===== config.mk =====
export PLATFORM = asap7
export DESIGN_NAME = pmem_arbiter
export DESIGN_NICKNAME = d
export VERILOG_FILES = /design/src/rtl/rv32i_types.sv /design/src/rtl/arb_perf_ctr.sv /design/src/rtl/pmem_arbiter.sv
export SDC_FILE = /design/constraint.sdc
export NUM_CORES = 1
export LEC_CHECK = 0
export BUFFER_PORTS_ARGS = -buffer_cell BUFx2_ASAP7_75t_R
export CORE_AREA = 1 1 46.5 46.7
export CORNER = TC
export CTS_CLUSTER_SIZE = 8
export DETAILED_ROUTE_END_ITERATION = 10
export DIE_AREA = 0 0 47.5 47.7
export PLACE_DENSITY = 0.44
export SYNTH_ARGS = -nofsm -noshare
export SYNTH_HDL_FRONTEND = slang
export SYNTH_SLANG_ARGS = --single-unit

===== constraint.sdc =====
# times in ps, capacitances in fF
create_clock -name clk -period 715 [get_ports clk]
set_clock_uncertainty 20 [all_clocks]
set_input_delay 71.5 -clock clk [delete_from_list [all_inputs] [get_ports clk]]
set_output_delay 71.5 -clock clk [all_outputs]
set_load 0.5 [all_outputs]

===== src/rtl/rv32i_types.sv =====
`default_nettype none
// ============================================================================
// Package     : rv32i_types
// Description : Shared types for the physical-memory arbiter (FSM state,
//               request source) and line geometry.
// Revision    : 1.0
// ============================================================================
package rv32i_types;

    localparam int LINE_OFFSET_BITS = 5;

    typedef enum logic [1:0] {
        IDLE  = 2'd0,
        GNT_I = 2'd1,
        GNT_D = 2'd2,
        DONE  = 2'd3
    } pmem_arb_state_t;

    typedef enum logic {
        ICACHE = 1'b0,
        DCACHE = 1'b1
    } arb_src_t;

endpackage
`default_nettype wire


===== src/rtl/arb_perf_ctr.sv =====
`default_nettype none
// ============================================================================
// Module      : arb_perf_ctr
// Description : Saturating event counter; advances once per cycle with inc
//               and holds at all-ones.
// Revision    : 1.0
// ============================================================================
module arb_perf_ctr #(
    parameter int WIDTH = 32
) (
    input  logic             clk,
    input  logic             rst_n,
    input  logic             inc,
    output logic [WIDTH-1:0] count
);

    logic [WIDTH-1:0] count_q;
    logic [WIDTH-1:0] count_d;

    always_comb begin : p_next
        count_d = count_q;
        if (inc && (count_q != {WIDTH{1'b1}})) begin
            count_d = count_q + WIDTH'(1);
        end
    end

    always_ff @(posedge clk or negedge rst_n) begin : p_reg
        if (!rst_n) begin
            count_q <= '0;
        end else begin
            count_q <= count_d;
        end
    end

    assign count = count_q;

endmodule
`default_nettype wire


===== src/rtl/pmem_arbiter.sv =====
`default_nettype none
// ============================================================================
// Module      : pmem_arbiter
// Description : Round-robin arbiter sharing one line-granular memory port
//               between the icache (fills) and dcache (fills/writebacks).
//               Optional performance counters: define PMEM_ARB_PERF_EN.
// Revision    : 1.0
// ============================================================================
module pmem_arbiter
    import rv32i_types::*;
#(
    parameter int s_line = 256,
    parameter int s_addr = 32
) (
    input  logic              clk,
    input  logic              rst_n,
    input  logic              i_read,
    input  logic [s_addr-1:0] i_addr,
    output logic [s_line-1:0] i_rdata,
    output logic              i_resp,
    input  logic              d_read,
    input  logic              d_write,
    input  logic [s_addr-1:0] d_addr,
    input  logic [s_line-1:0] d_wdata,
    output logic [s_line-1:0] d_rdata,
    output logic              d_resp,
    output logic              pmem_read,
    output logic              pmem_write,
    output logic [s_addr-1:0] pmem_addr,
    output logic [s_line-1:0] pmem_wdata,
    input  logic [s_line-1:0] pmem_rdata,
    input  logic              pmem_resp,
    input  logic              pmem_error
`ifdef PMEM_ARB_PERF_EN
    ,
    output logic [31:0]       perf_i_grants,
    output logic [31:0]       perf_d_grants,
    output logic [31:0]       perf_wait_cycles
`endif
);

    localparam int TAG_W = s_addr - LINE_OFFSET_BITS;

    pmem_arb_state_t   state_q, state_d;
    arb_src_t          last_grant_q, last_grant_d;
    logic [TAG_W-1:0]  addr_q, addr_d;
    logic              write_q, write_d;
    logic [s_line-1:0] wdata_q, wdata_d;
    logic [s_line-1:0] i_rdata_q, i_rdata_d;
    logic [s_line-1:0] d_rdata_q, d_rdata_d;

    logic i_req, d_req;
    logic grant_i, grant_d;
    logic xfer_done, i_done, d_done;
    logic unused_addr_bits;

    assign i_req     = i_read;
    assign d_req     = d_read | d_write;
    assign xfer_done = pmem_resp | pmem_error;
    assign i_done    = (state_q == GNT_I) & xfer_done;
    assign d_done    = (state_q == GNT_D) & xfer_done;

    // Line offset bits never reach memory; only the line tag is latched.
    assign unused_addr_bits = ^{i_addr[LINE_OFFSET_BITS-1:0], d_addr[LINE_OFFSET_BITS-1:0]};

    // On contention the side that was not served last wins.
    always_comb begin : p_grant
        grant_i = 1'b0;
        grant_d = 1'b0;
        if (state_q == IDLE) begin
            if (i_req && d_req) begin
                grant_i = (last_grant_q == DCACHE);
                grant_d = (last_grant_q == ICACHE);
            end else begin
                grant_i = i_req;
                grant_d = d_req;
            end
        end
    end

    always_ff @(posedge clk or negedge rst_n) begin : p_state_reg
        if (!rst_n) begin
            state_q <= IDLE;
        end else begin
            state_q <= state_d;
        end
    end

    always_comb begin : p_next_state
        state_d = state_q;
        case (state_q)
            IDLE: begin
                if (grant_i) begin
                    state_d = GNT_I;
                end else if (grant_d) begin
                    state_d = GNT_D;
                end
            end
            GNT_I, GNT_D: begin
                if (xfer_done) begin
                    state_d = DONE;
                end
            end
            DONE:    state_d = IDLE;
            default: state_d = IDLE;
        endcase
    end

    // Request fields are captured at grant so memory never sees live inputs.
    always_comb begin : p_datapath
        last_grant_d = last_grant_q;
        addr_d       = addr_q;
        write_d      = write_q;
        wdata_d      = wdata_q;
        i_rdata_d    = i_rdata_q;
        d_rdata_d    = d_rdata_q;
        if (grant_i) begin
            last_grant_d = ICACHE;
            addr_d       = i_addr[s_addr-1:LINE_OFFSET_BITS];
            write_d      = 1'b0;
        end else if (grant_d) begin
            last_grant_d = DCACHE;
            addr_d       = d_addr[s_addr-1:LINE_OFFSET_BITS];
            write_d      = d_write;
            wdata_d      = d_wdata;
        end
        if (i_done) begin
            i_rdata_d = pmem_rdata;
        end
        if (d_done) begin
            d_rdata_d = pmem_rdata;
        end
    end

    always_ff @(posedge clk or negedge rst_n) begin : p_data_reg
        if (!rst_n) begin
            last_grant_q <= ICACHE;
            addr_q       <= '0;
            write_q      <= 1'b0;
            wdata_q      <= '0;
            i_rdata_q    <= '0;
            d_rdata_q    <= '0;
        end else begin
            last_grant_q <= last_grant_d;
            addr_q       <= addr_d;
            write_q      <= write_d;
            wdata_q      <= wdata_d;
            i_rdata_q    <= i_rdata_d;
            d_rdata_q    <= d_rdata_d;
        end
    end

    always_comb begin : p_outputs
        pmem_read  = (state_q == GNT_I) | ((state_q == GNT_D) & ~write_q);
        pmem_write = (state_q == GNT_D) & write_q;
        pmem_addr  = {addr_q, {LINE_OFFSET_BITS{1'b0}}};
        pmem_wdata = wdata_q;
        i_resp     = i_done;
        d_resp     = d_done;
        i_rdata    = i_done ? pmem_rdata : i_rdata_q;
        d_rdata    = d_done ? pmem_rdata : d_rdata_q;
    end

`ifdef PMEM_ARB_PERF_EN
    logic wait_i, wait_d;

    // A side is not waiting while it is granted or in its own DONE bubble.
    assign wait_i = i_req && (state_q != GNT_I)
                    && !((state_q == DONE) && (last_grant_q == ICACHE));
    assign wait_d = d_req && (state_q != GNT_D)
                    && !((state_q == DONE) && (last_grant_q == DCACHE));

    arb_perf_ctr #(.WIDTH(32)) u_ctr_i_grants (
        .clk   (clk),
        .rst_n (rst_n),
        .inc   (grant_i),
        .count (perf_i_grants)
    );

    arb_perf_ctr #(.WIDTH(32)) u_ctr_d_grants (
        .clk   (clk),
        .rst_n (rst_n),
        .inc   (grant_d),
        .count (perf_d_grants)
    );

    arb_perf_ctr #(.WIDTH(32)) u_ctr_wait (
        .clk   (clk),
        .rst_n (rst_n),
        .inc   (wait_i | wait_d),
        .count (perf_wait_cycles)
    );
`endif

endmodule
`default_nettype wire

==> results.cfg <==
[detailed_routing]
ant_nets = 0
drt_wl_total_um = 19870
dr.pass1.iters = 4
drt_iter0_drc = 762
routed_via_density = 6.230
remaining_drc_errors = 0
wl_m4_um = 2821
m3RoutedLength_um = 9003
wl_m2_um = 6715
dr_total_vias = 43990
wire_per_inst_um = 2.814

[synth]
ys_warn_count = 1
synthTopCellsByArea = DFFASRHQNx1 (62%), OA21x2 (11%), NAND2x1 (9.2%)
async_flop_share_pct = 100.0
synth_area_per_cell_sq_um = 0.1665
synth.top_cell.area_share_pct = 62.40
ys.flop_type = DFFASRHQNx1
seq_area_frac_synth_pct = 62.40
synth_top_area_cell = DFFASRHQNx1
syn_area_sq_um = 485.4
synth_cell_types = 24
synthCells = 2915
synth_seq_cells = 799

[cts]
cts_htree_levels = 3
insertion_delay_ps = 102
cts.clk_slew.worst_paths_ps = 11
cts_buffers = 109
cts-root-buf = BUFx16f
post_cts_resize_count = 0
cts_tree = built
clockBufferDepth = 3
postCtsSetupBuffers = 0
cts.sinks = 799

[cells_and_area]
final_cell_mix = BUFx2 (2933), DFFASRHQNx1 (799), TIEHIx1 (799)
area_delta_synth_final_pct = 62.34
n_antenna_cell = 0
stdcell_count = 7061
layout_commonest_cell = BUFx2
drive_gt1_share_pct = 59.28
final_area_sq_um = 788.0
fin_nets = 7217

[worst_setup_path]
startpoint_type = register
worst-setup-path-type = reg -> out
arrival_ps = 514
r2r_end = i_rdata_q[134]
cp_max_fo = 47
crit_required_ps = 624
end_kind = output port
rr_worst_depth = 7
regToRegSetupSlack_ps = 261
crit-reg2reg-launch = state_q[1]

[global_routing]
grt_remaining_overflow = 0
grt_max_degree = 153
grt_pass1_wl_um = 26990
grt_pass1_vias = 38640
grt_use_total_pct = 10.13

[sta]
grt_setup_unrepaired = false
worst_pin_slew_ps = 320.4
period_share_pct = 84.63
finalWorstSetupSlack_ps = 109.9
finalSetupTns_ps = 0
period_minus_slack_ps = 605.1
maxSlewViolCount = 3
finalSetupViolations = 0
fmax_mhz = 1653
hold_viol_final = 0
slew_headroom_pct = -0.1395

[die]
core_sq_mm = 0.002062
initial_core_util_pct = 23.54
placementRows = 168
ios = 1387
die_y_um = 47.70
die_area_sq_mm = 0.002266
dieWidth_um = 47.50

[worst_hold_path]
hold_depth = 4
hold_path.class = in -> reg
holdPathEnd = pmem_wdata[194]
worst_hold_startpoint = d_wdata[194]

[placement]
dp_hpwl_um = 15050
pre_cts_slack_ps = 188.5
place_inst = 5378
gp_congestion = 0.6119
place_area_sq_um = 622.8
place.port_buffers = 1371

[flow_run]
drv_cap = 0

[pwr]
fin_total_pwr_mw = 8.491
irDropWorstVdd_mv = 3.930
cellPowerDensity_mw_per_mm2 = 10780
p_leak_nw = 599.4

[outcome]
violations = max-slew violations
status = finished, violations left
## sequential cells by signal, indices dropped and copies added, names as in the netlist
signal / flops
i_rdata_q: 256
last_grant_q: 1
addr_q: 27
state_q: 2
pmem_wdata: 256
write_q: 1
d_rdata_q: 256
## worst max-delay path, cell delays in order (launching register included)
cell,delay [ps]
DFFASRHQNx1,85
INVx2,18
OR3x1,105
BUFx3,57
BUFx6f,32
NAND2x1,27
OA21x2,27
BUFx2,19
## synthesized netlist by cell type, types with 2 or more instances
cell         number
OA22x2           27
NAND2x1         511
AND2x2          282
BUFx6f           20
OA21x2          511
BUFx3            74
INVx1           285
OR3x1             2
INVx2             4
NOR2x1            6
AO21x1          290
BUFx4f           19
BUFx2            72
OR2x2             2
AND3x1            3
DFFASRHQNx1     799
## power by group
group | internal, mW | leakage (nW) | total (mW) | switching (mW)
Sequential | 2.33 | 146 | 2.57 | 0.247
Clock | 1.51 | 79.6 | 2.12 | 0.609
Combinational | 2.06 | 374 | 3.80 | 1.74
Total | 5.90 | 599 | 8.49 | 2.59
## stage by stage
stage / utilization (%) / hold WS, ps
final: 38.21 / 6.728
after global routing: 38.21 / -1.533
after CTS: 36.50 / -39.10
after detailed placement: 30.20 / 46.84
after global placement: 30.20 / 46.61
after floorplan: - / 30.34
## worst max path at each step
stage,from,end,slack (ps),cells after the start
after floorplan,state_q[0],d_rdata[100],380,7
after global placement,pmem_resp,i_rdata[132],188,8
after detailed placement,pmem_resp,i_rdata[132],189,8
after CTS,state_q[1],i_rdata[140],87,7
after global routing,state_q[1],i_rdata[112],68,6
final,state_q[1],i_rdata[144],110,7
## cells by family (layout without fill, tap and decap cells)
| logic type | Yosys count | in the layout | synth area share, % |
|---|---|---|---|
| other | 2 | 804 | 0.01802 |
| buffers and inverters | 474 | 3397 | 6.089 |
| flip-flops | 799 | 799 | 62.40 |
| AND/OR/NAND/NOR | 807 | 807 | 14.56 |
| AO/OA/AOI/OAI | 833 | 833 | 16.94 |
## per-layer routing
layer  vias up  global-route usage [%]  part of all wire [%]
M1       15780                       -                     -
M3        2891                   18.87                    45
M6           0                       0                 0.045
M5           4                   4.813                   6.7
M7           -                       0                     0
M4         916                   7.058                    14
M2       24410                   19.62                    34
## layout make-up
cell class	instances	area, sq um
clock inverter	5	1.954
sequential	799	302.9
clock buffer	112	47.57
timing repair buffer	2991	222.5
fill	10480	1274
inverter	289	12.70
tie	804	35.17
multi-input combinational	1640	152.9
tap	421	12.28
## timing repair
action,CTS,global route
hold endpoints to repair,836,286
endpoints found under the setup margin,0,0
hold buffers,1102,460
(Power assumes the default switching activity.)
